$ cat config.mk
export PLATFORM = ihp-sg13g2
export DESIGN_NAME = hazard_ctrl
export DESIGN_NICKNAME = d
export VERILOG_FILES = /design/src/rtl/hazard_ctrl.sv
export SDC_FILE = /design/constraint.sdc
export NUM_CORES = 1
export LEC_CHECK = 0
export BUFFER_PORTS_ARGS = -buffer_cell sg13g2_buf_2
export CORE_ASPECT_RATIO = 1.1
export CORE_MARGIN = 25
export CORE_UTILIZATION = 56
export DETAILED_ROUTE_END_ITERATION = 7
export PLACE_DENSITY_LB_ADDON = 0.1
export RECOVER_POWER = 50
export SLEW_MARGIN = 10
export SYNTH_ARGS = -nofsm -noshare
export SYNTH_HDL_FRONTEND = slang
export SYNTH_SLANG_ARGS = --single-unit
export TNS_END_PERCENT = 100
$ cat constraint.sdc
create_clock -name clk -period 3.2 [get_ports clk]
set_input_delay 0 -clock clk [delete_from_list [all_inputs] [get_ports clk]]
set_output_delay 0 -clock clk [all_outputs]
set_load 0.1 [all_outputs]
$ cat src/rtl/hazard_ctrl.sv
// Pipeline hazard and stall controller for the 16-bit 5-stage core.
// Drives IF/ID, ID/EX and EX/MEM enables and flushes, and keeps saturating performance counters.
module hazard_ctrl #(
    parameter int BR_PENALTY = 1,
    parameter int R0_ZERO    = 1,
    parameter int CNT_W      = 16
) (
    input  logic             clk,
    input  logic             reset,
    input  logic             id_valid,
    input  logic [2:0]       id_rs1,
    input  logic [2:0]       id_rs2,
    input  logic             id_uses_rs2,
    input  logic [2:0]       ex_rd,
    input  logic             ex_memread,
    input  logic             ex_regwr,
    input  logic             ex_br_taken,
    input  logic             mem_req,
    input  logic             mem_ready,
    output logic             pc_write,
    output logic             ifid_write,
    output logic             ifid_flush,
    output logic             idex_flush,
    output logic             pipe_hold,
    output logic [1:0]       state,
    output logic [CNT_W-1:0] stall_cnt,
    output logic [CNT_W-1:0] flush_cnt
);

    typedef enum logic [1:0] {
        RUN     = 2'd0,
        FLUSH   = 2'd1,
        MEMWAIT = 2'd2
    } state_t;

    state_t     state_r;
    state_t     next_state;
    logic [2:0] fl_cnt;
    logic [2:0] next_fl;
    logic       stall_inc;
    logic       flush_inc;
    logic       load_use;
    logic       mem_stall;
    logic       rd_is_zero;

    assign rd_is_zero = (R0_ZERO != 0) && (ex_rd == 3'd0);
    assign load_use   = id_valid && ex_memread && ex_regwr && !rd_is_zero &&
                        ((ex_rd == id_rs1) || (id_uses_rs2 && (ex_rd == id_rs2)));
    assign mem_stall  = mem_req && !mem_ready;
    assign state      = state_r;

    always_ff @(posedge clk or posedge reset) begin
        if (reset) begin
            state_r   <= RUN;
            fl_cnt    <= 3'd0;
            stall_cnt <= '0;
            flush_cnt <= '0;
        end else begin
            state_r <= next_state;
            fl_cnt  <= next_fl;
            if (stall_inc && (stall_cnt != {CNT_W{1'b1}}))
                stall_cnt <= stall_cnt + 1'b1;
            if (flush_inc && (flush_cnt != {CNT_W{1'b1}}))
                flush_cnt <= flush_cnt + 1'b1;
        end
    end

    // Outputs act in the same cycle as the inputs that cause them; reset forces every enable low.
    always_comb begin
        next_state = state_r;
        next_fl    = fl_cnt;
        pc_write   = 1'b1;
        ifid_write = 1'b1;
        ifid_flush = 1'b0;
        idex_flush = 1'b0;
        pipe_hold  = 1'b0;
        stall_inc  = 1'b0;
        flush_inc  = 1'b0;

        case (state_r)
            RUN: begin
                if (mem_stall) begin
                    pc_write   = 1'b0;
                    ifid_write = 1'b0;
                    pipe_hold  = 1'b1;
                    stall_inc  = 1'b1;
                    next_state = MEMWAIT;
                end else if (ex_br_taken) begin
                    ifid_flush = 1'b1;
                    idex_flush = 1'b1;
                    flush_inc  = 1'b1;
                    if (BR_PENALTY > 1) begin
                        next_state = FLUSH;
                        next_fl    = 3'(BR_PENALTY - 1);
                    end
                end else if (load_use) begin
                    pc_write   = 1'b0;
                    ifid_write = 1'b0;
                    idex_flush = 1'b1;
                    stall_inc  = 1'b1;
                end
            end

            FLUSH: begin
                // A memory wait takes over and the remaining wrong-path flush cycles are dropped.
                if (mem_stall) begin
                    pc_write   = 1'b0;
                    ifid_write = 1'b0;
                    pipe_hold  = 1'b1;
                    stall_inc  = 1'b1;
                    next_state = MEMWAIT;
                    next_fl    = 3'd0;
                end else begin
                    ifid_flush = 1'b1;
                    if (fl_cnt <= 3'd1) begin
                        next_state = RUN;
                        next_fl    = 3'd0;
                    end else begin
                        next_fl = fl_cnt - 3'd1;
                    end
                end
            end

            MEMWAIT: begin
                // Branches and load-use seen here are replayed by the frozen EX instruction after release.
                if (mem_ready) begin
                    next_state = RUN;
                end else begin
                    pc_write   = 1'b0;
                    ifid_write = 1'b0;
                    pipe_hold  = 1'b1;
                    stall_inc  = 1'b1;
                end
            end

            default: begin
                next_state = RUN;
                next_fl    = 3'd0;
            end
        endcase

        if (reset) begin
            pc_write   = 1'b0;
            ifid_write = 1'b0;
            ifid_flush = 1'b0;
            idex_flush = 1'b0;
            pipe_hold  = 1'b0;
            stall_inc  = 1'b0;
            flush_inc  = 1'b0;
        end
    end

endmodule

# == Yosys cells after proc, flatten, opt, wreduce, memory -nomap -nowiden ==
# Index checks and enable logic that the tools add are counted.
# totals
regBits,37
output_inout_bits,39
word_cells,67
# classes
addsub,3
magnitude_cmp,1
eq_ne,9
n_mux,34
n_reduce_logical,16
# op_table
cell,n
$add 16x1->16 const B,2
$ne 16x16->1 const B,2
$mux 1,22
$logic_and 1x1->1,8
$mux 2,4
$eq 3x3->1,2
$mux 3,2
$pmux 1 s3,2
$pmux 2 s3,1
$pmux 3 s2,1
$ne 2x2->1 const B,2
$pmux 1 s2,2
$reduce_or 2->1,2
$le 3x1->1 const B,1
$logic_not 3->1,1
$ne 3x3->1 const B,1
$reduce_and 3->1,1
$sub 3x1->3 const B,1
$eq 2x1->1 const B,1
$eq 2x2->1 const B,1
$logic_not 1->1,2
$logic_not 2->1,1
$logic_or 1x1->1,1

# == Depth between registers and ports, before layout ==
# Gate-level depths: netlist (run 1).
# logic_depth
depth_word,10
depth_mapped,7
mapped_depth_nobuf,6

# == Worst setup path after synthesis (run 1) ==
# OpenSTA, ideal clock, no wires.
# synth_path
path_kind,register to register
from,reg state_r[1] (netlist: state[1])
to,reg stall_cnt[7]
setup_time_ps,138
arrival_time_ps,2369
t_required_ps,3062
path_slack_ps,693
stages_incl_launch_ff,8
synth_period_minus_slack_ps,2507
cell_sequence,dfrbpq_1 nor2_1 nor3_1 a21o_1 and3_1 buf_2 nand4_1 xnor2_1
# synth_between
elab_chain_len,4
word_cells_on_any_way,6
cone_classes,eq/ne (2); mux (2); reduce/logical (2)
# synth_lines
item,line_no,text
start: declaration,36,state_t state_r;
start signal: assignment,59,state_r <= next_state;
$eq 2x2->1 (tied with other cells),80,case (state_r)
$pmux 1 s3 (*),80,
$mux 1 (*),142,if (reset) begin
$logic_and 1x1->1 (*),61,if (stall_inc && (stall_cnt != {CNT_W{1'b1}}))
end signal: assignment,62,stall_cnt <= stall_cnt + 1'b1;
end: declaration,26,"output logic [CNT_W-1:0] stall_cnt,"
# Every way passes the cells marked *; elsewhere a longest branch is shown, timed or not.
# A chain may end at the register's enable or synchronous reset.

# == Worst setup path after layout (run 1) ==
# layout_path
from,reg state_r[1] (netlist: state[1])
to,reg flush_cnt[13]
# layout_between
elab_chain_len,4
# layout_lines
item,line_no,text
$logic_not 2->1,80,
$mux 1,80,
$mux 1,142,
$logic_and 1x1->1,63,if (flush_inc && (flush_cnt != {CNT_W{1'b1}}))
end signal: assignment,64,flush_cnt <= flush_cnt + 1'b1;
end: declaration,27,output logic [CNT_W-1:0] flush_cnt
# No other way between the ends.

==> results of run 1 <==
-- worst max-delay path: cells and delay by family, from the launching register on --
family,cells,cell delay [ps]
XOR/XNOR,1,130
flip-flops,1,200
AND/OR/NAND/NOR,5,980
-- power by group --
part	total [uW]	internal (uW)	switching, uW
Combinational	338	63.6	274
Sequential	677	637	40.8
Clock	208	109	98.6
-- state kept, by name (all words and copies together), names as in the netlist --
| signal | cells |
|---|---|
| flush_cnt | 16 |
| stall_cnt | 16 |
| state | 1 |
-- routing by layer --
layer / wire (um) / share of wire [%] / GRT usage [%]
Metal2: 3720 / 61 / 16.6
Metal3: 2310 / 38 / 7.91
Metal4: 72 / 1.2 / 0.218
Metal5: 0 / 0 / 0
-- cells by family after synthesis --
family,Yosys count
AND/OR/NAND/NOR,78
flip-flops,33
XOR/XNOR,29
AO/OA/AOI/OAI,12
buffers and inverters,12
multiplexers,2
other,1
-- timing repair --
action,CTS,global route
hold buffers,1,0
endpoints found under the hold margin,1,0
setup buffers,0,0
setup endpoints to repair,0,0
-- Yosys cell counts (all sizes together) --
cell type  count
mux2           2
and3           5
buf            4
nand3b         2
nor3           9
nand2b         2
nand2         10
and2           6
inv            8
nand3         11
a21o           4
tielo          1
nor2b          5
dfrbpq        33
and4           6
or2            3
xor2           3
nor2           9
xnor2         26
a21oi          8
nand4         10
-- per-stage QoR --
| step | hold WS (ps) | std cells | cell area [um^2] | setup slack [ps] |
|---|---|---|---|---|
| 4_1_cts | 25.7 | 240 | 3730 | 1800 |
| 3_5_place_dp | 166 | 223 | 3540 | 1810 |
| 6_report | 42.9 | 240 | 3690 | 1770 |
| 2_1_floorplan | 65.0 | 167 | 3040 | 693 |
| 5_1_grt | 41.5 | 240 | 3690 | 1670 |
| 3_3_place_gp | 149 | 223 | 3540 | 1890 |
-- how the worst max path moves through the flow --
stage                               end    startpoint  slack, ps  depth (start not counted)
after floorplan            stall_cnt[7]      state[1]        690                          7
after global placement    stall_cnt[14]  stall_cnt[1]       1890                          6
after detailed placement  flush_cnt[10]      state[1]       1810                          6
after CTS                 flush_cnt[10]      state[1]       1800                          6
after global routing      flush_cnt[10]      state[1]       1670                          6
final                     flush_cnt[13]      state[1]       1770                          6
-- layout make-up --
class | count | area (um^2)
Clock buffer | 9 | 131
Timing Repair Buffer | 61 | 517
Multi-Input combinational cell | 121 | 1340
Fill cell | 243 | 1570
Inverter | 8 | 43.5
Sequential cell | 33 | 1620
Tie cell | 1 | 7.26
Clock inverter | 7 | 38.1
==> qor.yml, run 1 <==
outcome:
  status: "completed"
die:
  core-area_mm2: 0.00526
  core.rowCount: 20
  die_y_um: 127
  pin_count: 57
  tap_cells: 0
  die_w_um: 120
  dieArea_mm2: 0.0153
  start_util_pct: 57.8
timing:
  setup_tns_ps: 0
  min_period_over_period_pct: 44.6
  rsz0062_at_grt: "no"
  finalCriticalPeriod_ps: 1430
  finalMaxSlewViolations: 0
  fin_skew_ps: 3.74
  setup_violations: 0
  drv_fanout: 0
  tightest_slew_ps: 440
  final-hold-violation-count: 0
  timing.slew.headroom_pct: 82.5
  max_freq_ghz: 0.700
finish:
  syn_to_final_growth_pct: 21.5
  drive_above_1_share_pct: 19.6
  n_antenna_cell: 0
  finalNetCount: 253
  utilization_pct: 70.2
  mostFrequentLayoutCells: "buf_2 (36), dfrbpq_1 (33), xnor2_1 (26)"
  final_common_cell: "buf_2"
logic_synthesis:
  ys_top_cells_by_area: "dfrbpq_1 (53%), xnor2_1 (12%), nand4_1 (3.6%)"
  ys_warn_count: 1
  synth_top_area_share_pct: 53.2
  synth_xor_area_share_pct: 13.8
  syn_nets: 185
  syn_area_mm2: 0.00304
  ys_types: 24
  synth_compound_area_share_pct: 4.06
  synth.yosys.seq_area_share_pct: 53.2
  syn_avg_cell_area_um2: 18.2
  synthMuxAreaShare_pct: 1.19
  synth_top_area_cell: "dfrbpq_1"
  synth_comb_area_leader: "simple AND/OR/NAND/NOR gates"
  synth.ff_latch_count: 33
  syn_inst: 167
  synthSimpleGateAreaFrac_pct: 25.0
clock_network:
  tritoncts: "done"
  clkTransAtPathRegs_ps: 40
  clockBufferDepth: 2
  htree_levels: 3
  cts-buffers-inserted: 9
  ctsResizeCount: 0
  cts_root_buffer: "buf_4"
  clock_latency_ps: 220
  cts_num_sinks: 33
route:
  drc: 0
  ant_nets: 0
  routedWlPerCell_um: 25.5
  drtPass1Iterations: 4
  via_per_inst: 5.65
  vias: 1356
  drt_wl_total_mm: 6.11
  drt_iter0_markers: 90
critical_path:
  crit_chain: "or2_1, nor3_2, and4_1, nor2b_2, nand4_1, xnor2_1"
  crit_path_end_kind: "register"
  r2r-start: "state[1]"
  r2r_slack_ps: 1770
  rr_worst_depth: 6
  critPathKind: "reg2reg"
  critical_path.max_stage_delay_ps: 210
  cp.required_ps: 3300
  timing.rr.end: "flush_cnt[13]"
  crit_fanout: 8
  start_kind: "register"
  slowest_stage: "and4_1"
  critPathArrivalTime_ps: 1530
global_route:
  grt_max_degree: 9
  antenna_found_initial: 0
  grt_pass1_vias: 1394
  grt-ovfl-total: 0
  grt.total_usage_pct: 5.92
  grt_pass1_wl_mm: 9.48
power:
  power_uw: 1220
  power_density_mw_per_mm2: 331
  irDropWorstVdd_uv: 6720
  leakagePower_uw: 0.119
run:
  max_cap_violations: 0
placement:
  port-buffer-count: 55
  place_hpwl_mm: 5.09
  place_congestion: 0.558
worst_hold_path:
  whs_endpoint: "state[1]"
  holdPathStages: 3
  hold_start: "mem_req"
  worstHoldPathType: "in2reg"
Power figures use the tool's default switching activity.
==> inputs of run 2 (changes only) <==
CORE_UTILIZATION = 52   (was 56)
clock period = 1.4 ns   (was 3.2 ns; I/O delays follow)
==> run 2 against run 1 <==
Clock skew rose by 1.7 ps. Critical path type unchanged. Largest cell class unchanged. Sequential share of layout area fell by 0.36 points. Critical path depth did not move. Utilization fell by 1.8 points. Critical endpoint unchanged. Via count fell by 0.96%.
==> qor.yml, run 2 (same netlist as run 1, synthesis figures left out) <==
outcome:
  status: "completed"
clock_network:
  tritoncts: "done"
  clock_latency_ps: 220  # about the same
  postCtsSetupBuffers: 0  # unchanged
  htree_levels: 3  # unchanged
  cts-buffers-inserted: 9  # unchanged
  clkTransAtPathRegs_ps: 40  # about the same
  clockBufferDepth: 2  # unchanged
  ctsResizeCount: 0  # unchanged
  cts_root_buffer: "buf_4"
  cts_num_sinks: 33  # unchanged
power:
  p_int_uw: 1850  # +130%
  irDropWorstVdd_uv: 4810  # -28%
  switching_share_pct: 33.8  # about the same
  power_switching_uw: 945  # +130%
  clkPwrFrac_pct: 17.2  # +0.2 points
  power_density_mw_per_mm2: 751  # +130%
  seqPwrFrac_pct: 55.3  # about the same
  p_comb_share_pct: 27.6  # about the same
  leakagePower_uw: 0.129  # +8.8%
die:
  dieArea_mm2: 0.0160  # +4.6%
  pin_count: 57  # unchanged
  start_util_pct: 55.9  # -1.9 points
  die_y_um: 130  # +2.3%
  core.rowCount: 20  # unchanged
  tap_cells: 0  # unchanged
  core-area_mm2: 0.00544  # +3.4%
  die_w_um: 123  # +2.2%
global_route:
  grt.total_usage_pct: 5.36  # -0.56 points
  grt_pass1_vias: 1377  # -1.2%
  grt_max_degree: 9  # unchanged
  grt_pass1_wl_mm: 9.41  # -0.69%
  antenna_found_initial: 0  # unchanged
  grt-ovfl-total: 0  # unchanged
critical_path:
  r2r_slack_ps: 140  # -1630 ps
  r2r-start: "state[1]"
  timing.rr.end: "flush_cnt[13]"
  startpoint: "state[1]"
  endpoint: "flush_cnt[13]"
  crit_fanout: 8  # unchanged
  critPathArrivalTime_ps: 1350  # -180 ps
  start_kind: "register"
  rr_worst_depth: 6  # unchanged
  cp.required_ps: 1500  # -1800 ps
  critPathKind: "reg2reg"
  crit_path_end_kind: "register"
timing:
  finalMaxSlewViolations: 0  # unchanged
  setup_violations: 0  # unchanged
  min_period_over_period_pct: 89.8  # +45 points
  rsz0062_at_grt: "no"
  fin_skew_ps: 5.42  # +1.68 ps
  drv_fanout: 0  # unchanged
  layout_setup_ws_ps: 143  # -1630 ps
  tightest_slew_ps: 443  # +3.82 ps
  max_freq_ghz: 0.795  # +14%
  timing.slew.headroom_pct: 82.3  # -0.15 points
  finalCriticalPeriod_ps: 1260  # -171 ps
  final-hold-violation-count: 0  # unchanged
placement:
  port-buffer-count: 55  # unchanged
  place_hpwl_mm: 4.86  # -4.4%
  pre_cts_slack_ps: 160  # -1650 ps
  place_congestion: 0.566  # +1.3%
finish:
  drive_above_1_share_pct: 20.7  # +1.1 points
  final_common_cell: "buf_2"
  utilization_pct: 68.4  # -1.8 points
  mostFrequentLayoutCells: "buf_2 (37), dfrbpq_1 (33), xnor2_1 (26)"
  n_antenna_cell: 0  # unchanged
  syn_to_final_growth_pct: 22.5
  finalNetCount: 255  # +0.79%
route:
  drtPass1Iterations: 4  # unchanged
  drc: 0  # unchanged
  via_per_inst: 5.55  # -1.8%
  vias: 1343  # -0.96%
  drt-metal2-wl_mm: 3.36  # -9.7%
  drt_iter0_markers: 60  # -33%
  wl_metal3_mm: 2.48  # +7.4%
  routedWlPerCell_um: 24.8  # -2.5%
  ant_nets: 0  # unchanged
  wl_metal4_um: 164  # +130%
  drt_wl_total_mm: 6.01  # -1.7%
worst_hold_path:
  worstHoldPathType: "in2reg"
run:
  max_cap_violations: 0  # unchanged
run 2: cell count changes in the layout (fill, tap and decap cells not counted), sizes merged:
cell	delta
buf	+2
run 2: cell type report:
cell class                      instances  area [um^2]
Clock buffer                            9          131
Clock inverter                          7         38.1
Fill cell                             257         1720
Inverter                                8         43.5
Multi-Input combinational cell        121         1360
Sequential cell                        33         1620
Tie cell                                1         7.26
Timing Repair Buffer                   63          533
run 2: what timing repair did:
item                                   CTS  global route
setup endpoints to repair                0             0
hold buffers                             1             0
endpoints found under the hold margin    1             0
run 2: stage by stage:
| step | cells | hold WS [ps] | power, uW | instance area, um^2 | setup TNS (ps) |
|---|---|---|---|---|---|
| CTS | 242 | 55.2 | 2860 | 3760 | 0 |
| floorplan | 167 | 73.5 | 2180 | 3060 | -10360 |
| global placement | 225 | 163 | 2350 | 3580 | 0 |
| global route | 242 | 70.0 | 2920 | 3720 | 0 |
| finish | 242 | 64.5 | 2800 | 3720 | 0 |
| detailed placement | 225 | 175 | 2370 | 3580 | 0 |
run 2: layer usage:
layer   vias up  track usage (%)  share of wire [%]
Metal1      743                -                  -
Metal2      576             14.1                 56
Metal3       24             8.01                 41
Metal4        0                0                2.7
Metal5        -                0                  0
run 2: how the worst min path moves through the flow:
stage          depth (start not counted)       end  startpoint
2_1_floorplan                          1  state[1]   mem_ready
3_3_place_gp                           2  state[1]   mem_ready
3_5_place_dp                           2  state[1]   mem_ready
4_1_cts                                3  state[1]     mem_req
5_1_grt                                3  state[1]     mem_req
6_report                               3  state[1]     mem_req
run 2: power by group through the flow:
| stage | clock [uW] | combinational, uW | sequential [uW] |
|---|---|---|---|
| global route | 536 | 819 | 1560 |
| CTS | 500 | 806 | 1550 |
| finish | 480 | 771 | 1550 |
| global placement | 0 | 796 | 1560 |
| floorplan | 0 | 167 | 2020 |
| detailed placement | 0 | 803 | 1570 |
run 2: critical path: stages (launching register included):
cell and delay [ps]:
dfrbpq_1 200, or2_1 140, nor3_2 120, and4_1 190
nor2b_2 200, nand4_1 180, xnor2_1 120
